File: src/rtl/panel_bus_pkg.sv
// panel_bus_pkg: shared definitions for the panel byte-stream to Avalon-MM master.
// Holds the FSM state encoding, command byte layout and default sizing constants.
package panel_bus_pkg;

    // Controller states
    typedef enum logic [1:0] {
        ST_IDLE    = 2'd0,
        ST_GETDATA = 2'd1,
        ST_BUS     = 2'd2,
        ST_SEND    = 2'd3
    } state_t;

    // Command byte: bit 7 selects read (1) or write (0)
    localparam int CMD_RD = 7;

    // Default word geometry and bus watchdog length
    localparam int NBYTES_DEF  = 4;
    localparam int DATA_W_DEF  = 8 * NBYTES_DEF;
    localparam int TIMEOUT_DEF = 1024;

    // True when every bit between the address field and the read flag is zero
    function automatic logic cmd_pad_ok(input logic [7:0] b, input int addr_w);
        logic ok;
        ok = 1'b1;
        for (int i = 0; i < 7; i++) begin
            if (i >= addr_w && b[i]) begin
                ok = 1'b0;
            end
        end
        return ok;
    endfunction

endpackage

File: src/rtl/panel_bus_byteser.sv
// panel_bus_byteser: NBYTES-wide word register with a byte cursor.
// Gathers bytes LSB first into the word (push) and scatters the word back out
// LSB first (pop). A parallel load replaces the whole word and rewinds the cursor.
module panel_bus_byteser
    import panel_bus_pkg::*;
#(
    parameter int NBYTES = NBYTES_DEF
) (
    input  logic                  clk,
    input  logic                  reset,
    input  logic                  i_clr,
    input  logic                  i_load,
    input  logic [8*NBYTES-1:0]   i_load_word,
    input  logic                  i_push,
    input  logic [7:0]            i_push_byte,
    input  logic                  i_pop,
    output logic [8*NBYTES-1:0]   o_word,
    output logic [7:0]            o_byte,
    output logic                  o_last
);

    localparam int CW = (NBYTES > 1) ? $clog2(NBYTES) : 1;

    logic [CW-1:0]        r_cnt;
    logic [8*NBYTES-1:0]  r_word;
    logic [CW-1:0]        w_cnt_next;

    assign o_last     = (r_cnt == CW'(NBYTES - 1));
    assign w_cnt_next = o_last ? '0 : r_cnt + CW'(1);
    assign o_word     = r_word;
    assign o_byte     = r_word[8*r_cnt +: 8];

    // Word storage and byte cursor; load wins over rewind, rewind over push/pop
    always_ff @(posedge clk or posedge reset) begin
        if (reset) begin
            r_cnt  <= '0;
            r_word <= '0;
        end else if (i_load) begin
            r_word <= i_load_word;
            r_cnt  <= '0;
        end else if (i_clr) begin
            r_cnt  <= '0;
        end else if (i_push) begin
            r_word[8*r_cnt +: 8] <= i_push_byte;
            r_cnt                <= w_cnt_next;
        end else if (i_pop) begin
            r_cnt  <= w_cnt_next;
        end
    end

endmodule

File: src/rtl/panel_bus_master.sv
// panel_bus_master: host byte stream to Avalon-MM master bridge.
// One command byte (bit7 read/write, low bits address) per bus access; writes
// carry NBYTES data bytes LSB first, reads return NBYTES bytes LSB first.
// Optional bus watchdog: define PANEL_BUS_MASTER_TIMEOUT_EN.
module panel_bus_master
    import panel_bus_pkg::*;
#(
    parameter int ADDR_W  = 5,
    parameter int NBYTES  = NBYTES_DEF,
    parameter int TIMEOUT = TIMEOUT_DEF
) (
    input  logic                  clk,
    input  logic                  reset,
    input  logic [7:0]            rx_data,
    input  logic                  rx_valid,
    output logic                  rx_ready,
    output logic [7:0]            tx_data,
    output logic                  tx_valid,
    input  logic                  tx_ready,
    output logic [ADDR_W-1:0]     m_address,
    output logic                  m_write,
    output logic                  m_read,
    output logic [8*NBYTES-1:0]   m_writedata,
    input  logic [8*NBYTES-1:0]   m_readdata,
    input  logic                  m_waitrequest,
    output logic                  busy,
    output logic                  err
);

    localparam int DATA_W = 8 * NBYTES;

    state_t               r_state;
    state_t               w_state_nxt;
    logic [ADDR_W-1:0]    r_m_address;
    logic                 r_m_read;
    logic                 r_m_write;
    logic                 r_err;

    logic                 w_rx_fire;
    logic                 w_cmd_ok;
    logic                 w_timeout;
    logic                 w_ser_clr;
    logic                 w_ser_load;
    logic [DATA_W-1:0]    w_ser_load_word;
    logic                 w_ser_push;
    logic                 w_ser_pop;
    logic [DATA_W-1:0]    w_ser_word;
    logic [7:0]           w_ser_byte;
    logic                 w_ser_last;
    logic                 w_set_rd;
    logic                 w_set_wr;
    logic                 w_strobe_clr;
    logic                 w_addr_ld;
    logic                 w_err_set;

    assign rx_ready    = (r_state == ST_IDLE) || (r_state == ST_GETDATA);
    assign tx_valid    = (r_state == ST_SEND);
    assign tx_data     = (r_state == ST_SEND) ? w_ser_byte : 8'h00;
    assign busy        = (r_state != ST_IDLE);
    assign err         = r_err;
    assign m_address   = r_m_address;
    assign m_read      = r_m_read;
    assign m_write     = r_m_write;
    assign m_writedata = w_ser_word;

    assign w_rx_fire = rx_valid && rx_ready;
    assign w_cmd_ok  = cmd_pad_ok(rx_data, ADDR_W);

`ifdef PANEL_BUS_MASTER_TIMEOUT_EN
    logic [15:0] r_to_cnt;

    assign w_timeout = (r_state == ST_BUS) && m_waitrequest &&
                       (r_to_cnt == 16'(TIMEOUT - 1));

    // Count consecutive stalled cycles of the current bus access
    always_ff @(posedge clk or posedge reset) begin
        if (reset) begin
            r_to_cnt <= '0;
        end else if ((r_state == ST_BUS) && m_waitrequest && !w_timeout) begin
            r_to_cnt <= r_to_cnt + 16'd1;
        end else begin
            r_to_cnt <= '0;
        end
    end
`else
    // No watchdog in this build; TIMEOUT stays in the parameter list so both
    // builds instantiate identically
    assign w_timeout = 1'b0 && (TIMEOUT != 0);
`endif

    // Shared gather/scatter word: write data in, read data out
    panel_bus_byteser #(
        .NBYTES (NBYTES)
    ) u_ser (
        .clk         (clk),
        .reset       (reset),
        .i_clr       (w_ser_clr),
        .i_load      (w_ser_load),
        .i_load_word (w_ser_load_word),
        .i_push      (w_ser_push),
        .i_push_byte (rx_data),
        .i_pop       (w_ser_pop),
        .o_word      (w_ser_word),
        .o_byte      (w_ser_byte),
        .o_last      (w_ser_last)
    );

    // State register
    always_ff @(posedge clk or posedge reset) begin
        if (reset) begin
            r_state <= ST_IDLE;
        end else begin
            r_state <= w_state_nxt;
        end
    end

    // Next-state decode and per-cycle control pulses
    always_comb begin
        w_state_nxt     = r_state;
        w_ser_clr       = 1'b0;
        w_ser_load      = 1'b0;
        w_ser_load_word = m_readdata;
        w_ser_push      = 1'b0;
        w_ser_pop       = 1'b0;
        w_set_rd        = 1'b0;
        w_set_wr        = 1'b0;
        w_strobe_clr    = 1'b0;
        w_addr_ld       = 1'b0;
        w_err_set       = 1'b0;

        case (r_state)
            ST_IDLE: begin
                if (w_rx_fire) begin
                    if (!w_cmd_ok) begin
                        // Malformed command is swallowed; stay idle
                        w_err_set = 1'b1;
                    end else begin
                        w_addr_ld = 1'b1;
                        if (rx_data[CMD_RD]) begin
                            w_set_rd    = 1'b1;
                            w_state_nxt = ST_BUS;
                        end else begin
                            w_ser_clr   = 1'b1;
                            w_state_nxt = ST_GETDATA;
                        end
                    end
                end
            end

            ST_GETDATA: begin
                if (w_rx_fire) begin
                    w_ser_push = 1'b1;
                    if (w_ser_last) begin
                        w_set_wr    = 1'b1;
                        w_state_nxt = ST_BUS;
                    end
                end
            end

            ST_BUS: begin
                // The strobe is high for the whole of BUS, so completion is
                // simply the first cycle without a stall
                if (!m_waitrequest) begin
                    w_strobe_clr = 1'b1;
                    if (r_m_read) begin
                        w_ser_load  = 1'b1;
                        w_state_nxt = ST_SEND;
                    end else begin
                        w_state_nxt = ST_IDLE;
                    end
                end else if (w_timeout) begin
                    w_strobe_clr = 1'b1;
                    w_err_set    = 1'b1;
                    if (r_m_read) begin
                        w_ser_load      = 1'b1;
                        w_ser_load_word = '1;
                        w_state_nxt     = ST_SEND;
                    end else begin
                        w_state_nxt = ST_IDLE;
                    end
                end
            end

            ST_SEND: begin
                if (tx_ready) begin
                    w_ser_pop = 1'b1;
                    if (w_ser_last) begin
                        w_state_nxt = ST_IDLE;
                    end
                end
            end

            default: begin
                w_state_nxt = ST_IDLE;
            end
        endcase
    end

    // Bus strobes: raised on entry to BUS, dropped when the access ends
    always_ff @(posedge clk or posedge reset) begin
        if (reset) begin
            r_m_read  <= 1'b0;
            r_m_write <= 1'b0;
        end else if (w_strobe_clr) begin
            r_m_read  <= 1'b0;
            r_m_write <= 1'b0;
        end else begin
            if (w_set_rd) begin
                r_m_read <= 1'b1;
            end
            if (w_set_wr) begin
                r_m_write <= 1'b1;
            end
        end
    end

    // Address latch, loaded from each well-formed command byte
    always_ff @(posedge clk or posedge reset) begin
        if (reset) begin
            r_m_address <= '0;
        end else if (w_addr_ld) begin
            r_m_address <= rx_data[ADDR_W-1:0];
        end
    end

    // Sticky error flag, cleared only by reset
    always_ff @(posedge clk or posedge reset) begin
        if (reset) begin
            r_err <= 1'b0;
        end else if (w_err_set) begin
            r_err <= 1'b1;
        end
    end

endmodule
File: config.mk
export PLATFORM = asap7
export DESIGN_NAME = panel_bus_master
export DESIGN_NICKNAME = d
export VERILOG_FILES = /design/src/rtl/panel_bus_pkg.sv /design/src/rtl/panel_bus_byteser.sv /design/src/rtl/panel_bus_master.sv
export SDC_FILE = /design/constraint.sdc
export NUM_CORES = 1
export LEC_CHECK = 0
export BUFFER_PORTS_ARGS = -buffer_cell BUFx2_ASAP7_75t_R
export CAP_MARGIN = 20
export CORE_MARGIN = 1.2
export CORE_UTILIZATION = 49
export CORNER = BC
export CTS_CLUSTER_DIAMETER = 10
export DETAILED_ROUTE_END_ITERATION = 7
export GPL_TIMING_DRIVEN = 0
export PLACE_DENSITY = 0.83
export SYNTH_ARGS = -nofsm -noshare
export SYNTH_HDL_FRONTEND = slang
export SYNTH_HIERARCHICAL = 1
export SYNTH_MINIMUM_KEEP_SIZE = 0
export SYNTH_SLANG_ARGS = --single-unit
File: constraint.sdc
# times in ps, capacitances in fF
create_clock -name clk -period 240 [get_ports clk]
set_clock_uncertainty 20 [all_clocks]
set_input_delay 0 -clock clk [delete_from_list [all_inputs] [get_ports clk]]
set_output_delay 0 -clock clk [all_outputs]
set_load 0.5 [all_outputs]
==> key figures, run 1 <==
Run status
  • Status: complete, but fails checks
  • Failing checks: setup timing

Worst setup path
  • Crit-path max cell delay: 50 ps
  • Crit-path cells: BUFx6f -> AND3x4 -> NAND2x2 -> NOR2x2 -> INVx2 -> BUFx6f -> AND4x1 -> BUFx6f -> OA221x2
  • WS Path Type: reg2reg
  • Setup crit end kind: flop
  • Critical Path RT: 248 ps
  • Crit-path max FO: 8
  • Slowest CP cell: DFFASRHQNx1
  • Most used cell, CP: BUFx6f
  • Startpoint Class: flop
  • Arrival @ worst endpoint: 250 ps

Die
  • Die area: 146 sq um
  • Std-Cell Core Area: 90.8 sq um
  • Rows: 35
  • IO Count: 96
  • Die width: 12.1 microns
  • Initial Utilization: 50.8%
  • Die H: 12.1 microns

Power and ir drop
  • Comb pwr share: 63.4%
  • Power share of the clock group: 7.4%
  • Lkg Pwr: 41.4 nW
  • Peak VDD IR: 8.99 mV
  • Flop pwr share: 29.2%
  • P_sw: 0.779 mW
  • Sw Ratio: 39.0%
  • Pint: 1.22 mW
  • Pwr dens: 27,100 nW/um^2

Synth
  • Largest family of logic cells by synthesized area: simple AND/OR/NAND/NOR gates
  • Post-synthesis simple-gate area fraction: 26.7%
  • Compound-Gate Fraction of Synth Area: 24.6%
  • Unique masters post-synth: 31
  • Synthesized area per cell: 0.135 sq um
  • Post-synthesis register bit count: 44
  • Yosys warning count: 33
  • Area share of xor/xnor cells in the synthesized design: 0.348%
  • Sequential area share after synthesis: 36.2%
  • Cell Area, Synth: 46.1 sq um
  • Post-synthesis adder-cell area fraction: 0%
  • Synthesized instance count: 342

Routing
  • Final ANT Viol Nets: 0
  • DRC viols: 0
  • Uppermost layer routed: M6
  • Routed via count: 5,200
  • Initial DRC count: 113
  • Wire per inst: 2.13 microns
  • DRT Pass-1 Iters: 4
  • M4 wire len: 268 microns
  • Total routed wirelength: 1610 microns
  • Routed wl M3: 807 microns
  • Vias per std cell: 6.86
  • WL M2: 430 microns

STA
  • Top achievable clock speed: 4.15 GHz
  • Setup tns final: -4.10 ps
  • Setup WS post-layout: -1.17 ps
  • RSZ-0062 raised after global routing: true
  • Setup Viol. Count Final: 5
  • Final min period: 241 ps
  • Worst-Margin Slew: 109 ps
  • Final Hold Vio Count: 0
  • Slew margin rel.: 66.0%
  • Fin crit share: 100%
  • Final Max Tran Viols: 0

Placement
  • Half-perimeter wire length after placement: 947 microns
  • GP Congestion: 0.625
  • Port Buffers: 95

GRT
  • Total congestion overflow: 0
  • Largest net degree at the start of global routing: 35
  • Tot GR Track Use: 11.3%
  • First-pass GRT wire length: 2150 microns
  • Vias in the first global route: 4,395

Clock tree
  • CTS Buf Count: 5
  • H-tree depth: 2
  • TritonCTS clock tree: built
  • Clk Latency, worst-skew pair: 41 ps
  • Clock Sinks: 44
  • CTS root buffer: BUFx2
  • Clock transition at path regs: 31 ps
  • CTS Buffer Depth: 2

Layout
  • ANT cells: 0
  • Filler cell count: 364
  • Most frequent cells in the layout: BUFx2, INVx1, DFFASRHQNx1, TIEHIx1, NAND2x1
  • P&R area growth vs syn: 59.8%
  • Most common cell after layout, fill and taps aside: BUFx2
  • Share of cells above drive strength 1: 59.6%
  • # nets final: 732
  • Util after Layout: 81.1%

Min path
  • Hold crit path type: in2reg

Flow run
  • Max Cap Viol: 0
[cells in the mapped netlist]
| master | count | area, sq um |
|---|---|---|
| BUFx3 | 8 | 0.700 |
| OR3x1 | 2 | 0.175 |
| TIEHIx1 | 2 | 0.0875 |
| OR5x1 | 16 | 1.87 |
| BUFx4f | 2 | 0.233 |
| OAI21x1 | 1 | 0.117 |
| NAND2x1 | 34 | 2.97 |
| OAI22x1 | 1 | 0.146 |
| NAND2x2 | 1 | 0.146 |
| OR2x2 | 9 | 0.787 |
| AOI221x1 | 8 | 1.63 |
| AND3x1 | 6 | 0.525 |
| BUFx2 | 16 | 1.17 |
| DFFASRHQNx1 | 44 | 16.7 |
| NOR2x2 | 2 | 0.292 |
| OR4x1 | 10 | 1.02 |
| BUFx6f | 2 | 0.292 |
| AO21x1 | 24 | 2.10 |
| XNOR2x2 | 1 | 0.160 |
| AND5x1 | 8 | 0.933 |
| AND3x2 | 1 | 0.102 |
| BUFx12f | 1 | 0.262 |
| AND2x2 | 19 | 1.66 |
| OA21x2 | 8 | 0.816 |
| INVx2 | 2 | 0.117 |
| OA211x2 | 8 | 0.933 |
| NOR3x1 | 2 | 0.321 |
| AND4x1 | 3 | 0.306 |
| INVx1 | 63 | 2.76 |
| NOR2x1 | 14 | 1.22 |
| OA221x2 | 24 | 5.60 |
[logic make-up after synthesis]
group,Yosys count
compound gates,74
flops,44
other cells,2
buf+inv,94
simple gates,127
xor+xnor,1
[final cells by class]
| class | instances | area (sq um) | share of cell area, % |
|---|---|---|---|
| tap | 70 | 2.04 | 2.77 |
| multi-input combinational | 202 | 24.0 | 32.6 |
| sequential | 44 | 16.7 | 22.6 |
| tie | 44 | 1.92 | 2.61 |
| inverter | 65 | 2.95 | 4.00 |
| buffer | 28 | 3.13 | 4.25 |
| clock buffer | 8 | 0.685 | 0.930 |
| timing repair buffer | 297 | 22.3 | 30.2 |
[registers in the layout (all words and copies together), names as in the netlist]
register and count:
u_ser/r_cnt 2, r_state 2, u_ser/o_word 32, err 1
m_address 5, m_read 1, m_write 1
[per-layer routing]
layer / up-vias / track usage [%]
M1: 1831 / -
M2: 2618 / 22.9
M3: 623 / 24.5
M4: 124 / 3.79
M5: 4 / 3.66
M6: 0 / 0
M7: - / 0
[final timing paths]
path                                   from                to  slack [ps]  cells past startpoint
setup / recovery                 r_state[1]   u_ser/o_word[8]          -1                      9
hold / removal                   rx_data[2]      m_address[2]           2                      6
setup reg to reg                 r_state[1]   u_ser/o_word[8]          -1                      9
hold reg to reg            u_ser/o_word[24]  u_ser/o_word[24]          35                      2
max in group asynchronous             reset  u_ser/o_word[29]         128                      7
min in group asynchronous             reset    u_ser/r_cnt[1]           7                      6
[stage by stage]
stage / power, mW / instances / hold WS [ps] / setup slack, ps / cell area [sq um]
final: 2.00 / 758 / 1.88 / -1.17 / 73.7
after global routing: 2.05 / 758 / -0.401 / -4.60 / 73.7
after CTS: 1.90 / 683 / -17.2 / 0.449 / 67.6
after detailed placement: 1.64 / 549 / -5.10 / -13.7 / 57.2
after global placement: 1.62 / 549 / -6.00 / -12.2 / 57.2
after floorplan: 1.38 / 384 / -21.9 / -0.0811 / 48.2
[power groups by stage]
stage,registers (mW),clock network [mW],logic [mW]
2_1_floorplan,0.576,0,0.801
3_3_place_gp,0.588,0,1.04
3_5_place_dp,0.592,0,1.05
4_1_cts,0.577,0.147,1.18
5_1_grt,0.590,0.152,1.30
6_report,0.584,0.148,1.27
[repair_timing]
action	4_1_cts	5_1_grt
hold buffers	115	68
gates resized for setup	11	11
setup buffers	12	5
cloned	0	1
endpoints found under the setup margin	34	36
pin swaps	2	21
endpoints found under the hold margin	88	49
[critical path: cells and delay by family (launching register included)]
| kind | cells | cell delay (ps) |
|---|---|---|
| flip-flops | 1 | 50 |
| AO/OA/AOI/OAI | 1 | 17 |
| AND/OR/NAND/NOR | 4 | 75 |
| buffers and inverters | 4 | 59 |
Power figures use the tool's default switching activity.
==> inputs of run 2 (changes only) <==
==> constraint.sdc (replaced) <==
# times in ps, capacitances in fF
create_clock -name clk -period 240 [get_ports clk]
set_clock_uncertainty 20 [all_clocks]
set_input_delay 12 -clock clk [delete_from_list [all_inputs] [get_ports clk]]
set_output_delay 12 -clock clk [all_outputs]
set_load 0.5 [all_outputs]
==> run 2 against run 1 <==
The run ends with hold timing, setup timing unresolved. First-iteration DRC count down 15%. Via count down 8.2%. Combinational power about the same. Worst hold slack worse by 3.3 ps. Power down 0.83%. Cell count down 5.8%. Fmax down 0.44%. Count of clock-buffer cells in the layout unchanged. Sequential cell count unchanged. Die area unchanged. Non-clock buffer count down 44.
==> key figures, run 2 (same netlist as run 1, synthesis figures left out) <==
STA
  • Slew margin rel.: 26.0% (-40 points)
  • Final min period: 242 ps (+1.06 ps)
  • Worst-Margin Slew: 237 ps (+128 ps)
  • RSZ-0062 raised after global routing: true
  • Final Hold Vio Count: 1 (+1)
  • Setup Viol. Count Final: 15 (+10)
  • Top achievable clock speed: 4.13 GHz (-0.44%)
  • Final Max Tran Viols: 0 (unchanged)
  • Hold Slack: -1.46 ps (-3.34 ps)
  • Setup WS post-layout: -2.23 ps (-1.06 ps)
  • Fin crit share: 101% (+0.44 points)

Placement
  • Half-perimeter wire length after placement: 947 microns (unchanged)
  • Dpl cells: 549 (unchanged)
  • Port Buffers: 95 (unchanged)
  • GP Congestion: 0.625 (unchanged)

Worst setup path
  • Startpoint Class: flop
  • Critical Path RT: 258 ps (+9 ps)
  • Crit-path max FO: 11 (+3)
  • Setup crit end kind: flop
  • Arrival @ worst endpoint: 260 ps (+10 ps)
  • WS Path Type: reg2reg
  • CP Launch Point: r_state[1]
  • Worst r2r src: r_state[1]

Die
  • Initial Utilization: 50.8% (unchanged)
  • Rows: 35 (unchanged)
  • Std-Cell Core Area: 90.8 sq um (unchanged)
  • Die area: 146 sq um (unchanged)
  • Die H: 12.1 microns (unchanged)
  • Die width: 12.1 microns (unchanged)
  • IO Count: 96 (unchanged)

Clock tree
  • Clock Sinks: 44 (unchanged)
  • CTS Buffer Depth: 2 (unchanged)
  • Clk Latency, worst-skew pair: 42 ps (about the same)
  • CTS root buffer: BUFx2
  • TritonCTS clock tree: built
  • Clock transition at path regs: 30 ps (about the same)
  • CTS Buf Count: 5 (unchanged)
  • H-tree depth: 2 (unchanged)

Layout
  • P&R area growth vs syn: 53.3%
  • ANT cells: 0 (unchanged)
  • Largest register FFs: 32 (unchanged)
  • Most common cell after layout, fill and taps aside: BUFx2
  • Filler cell count: 387 (+6.3%)
  • # nets final: 688 (-6.0%)
  • Non-filler cells, final: 714 (-5.8%)
  • Share of cells above drive strength 1: 57.0% (-2.6 points)
  • Most frequent cells in the layout: BUFx2, INVx1, DFFASRHQNx1, TIEHIx1, NAND2x1

Routing
  • Total routed wirelength: 1450 microns (-10%)
  • Routed via count: 4,773 (-8.2%)
  • WL M2: 428 microns (-0.47%)
  • DRC viols: 0 (unchanged)
  • Wire per inst: 2.02 microns (-4.8%)
  • DRT Pass-1 Iters: 4 (unchanged)
  • Vias per std cell: 6.68 (-2.6%)
  • Uppermost layer routed: M6
  • Routed wl M3: 734 microns (-9.0%)
  • Final ANT Viol Nets: 0 (unchanged)
  • M4 wire len: 203 microns (-24%)
  • Initial DRC count: 96 (-15%)

Flow run
  • Max Cap Viol: 0 (unchanged)

GRT
  • First-pass GRT wire length: 2150 microns (about the same)
  • Tot GR Track Use: 11.3% (about the same)
  • Vias in the first global route: 4,382 (-0.30%)
  • Largest net degree at the start of global routing: 35 (unchanged)
  • Total congestion overflow: 0 (unchanged)

Run status
  • Failing checks: hold timing, setup timing
  • Status: complete, but fails checks

Power and ir drop
  • Lkg Pwr: 39.9 nW (-3.7%)
  • Pwr dens: 28,000 nW/um^2 (+3.4%)
  • Peak VDD IR: 9.02 mV (+0.30%)

Min path
  • Hold crit path type: in2reg
  • Hold_sp: m_readdata[24]
==> run 2: report_power, final <==
part,internal (mW),switching [mW]
Clock,0.0575,0.0900
Combinational,0.694,0.557
Sequential,0.472,0.111
==> run 2: worst paths after layout <==
path | endpoint | slack (ps) | cells past startpoint
setup / recovery | u_ser/o_word[11] | -2 | 9
hold / removal | u_ser/o_word[24] | -1 | 6
setup reg to reg | u_ser/o_word[11] | -2 | 9
hold reg to reg | u_ser/o_word[26] | 34 | 2
max in group asynchronous | u_ser/o_word[29] | 119 | 5
min in group asynchronous | err | 10 | 7
==> run 2: cell type report <==
cell class	count	area, sq um	share of cell area [%]
plain buffers	28	3.43	4.85
clock buffers	8	0.685	0.969
inverters	65	2.95	4.17
multi-input cells	202	24.0	34.0
flip-flops and latches	44	16.7	23.6
well taps	70	2.04	2.89
tie cells	44	1.92	2.72
repair buffers	253	19.0	26.8
==> run 2: metal layers <==
metal | GRT usage, % | vias up
M1 | - | 1743
M2 | 22.5 | 2444
M3 | 24.8 | 487
M4 | 3.52 | 97
M5 | 3.80 | 2
M6 | 0 | 0
M7 | 0 | -
==> run 2: repair_timing <==
item | CTS | global route
gates resized for setup | 17 | 16
hold buffers | 114 | 21
pin swaps | 2 | 9
setup buffers | 12 | 9
cloned | 0 | 2
endpoints found under the hold margin | 53 | 20
endpoints found under the setup margin | 40 | 34
==> run 2: worst max-delay path: stages (launching register included) <==
cell and delay [ps]:
DFFASRHQNx1 50, BUFx6f 18, BUFx6f 12, OR3x1 23, NOR2x1 14, BUFx6f 18
INVx3 13, BUFx6f 18, BUFx6f 15, OA221x2 29
==> run 2: metrics by stage <==
step,utilization [%],setup WS [ps],TNS [ps],instance area [sq um],power [mW]
6_report,77.8,-2.23,-13.6,70.7,1.98
3_5_place_dp,62.9,-13.7,-262,57.2,1.64
5_1_grt,77.8,-6.02,-112,70.7,2.04
2_1_floorplan,-,-0.0811,-0.559,48.2,1.38
3_3_place_gp,62.9,-12.2,-212,57.2,1.62
4_1_cts,74.5,0.269,0,67.7,1.90
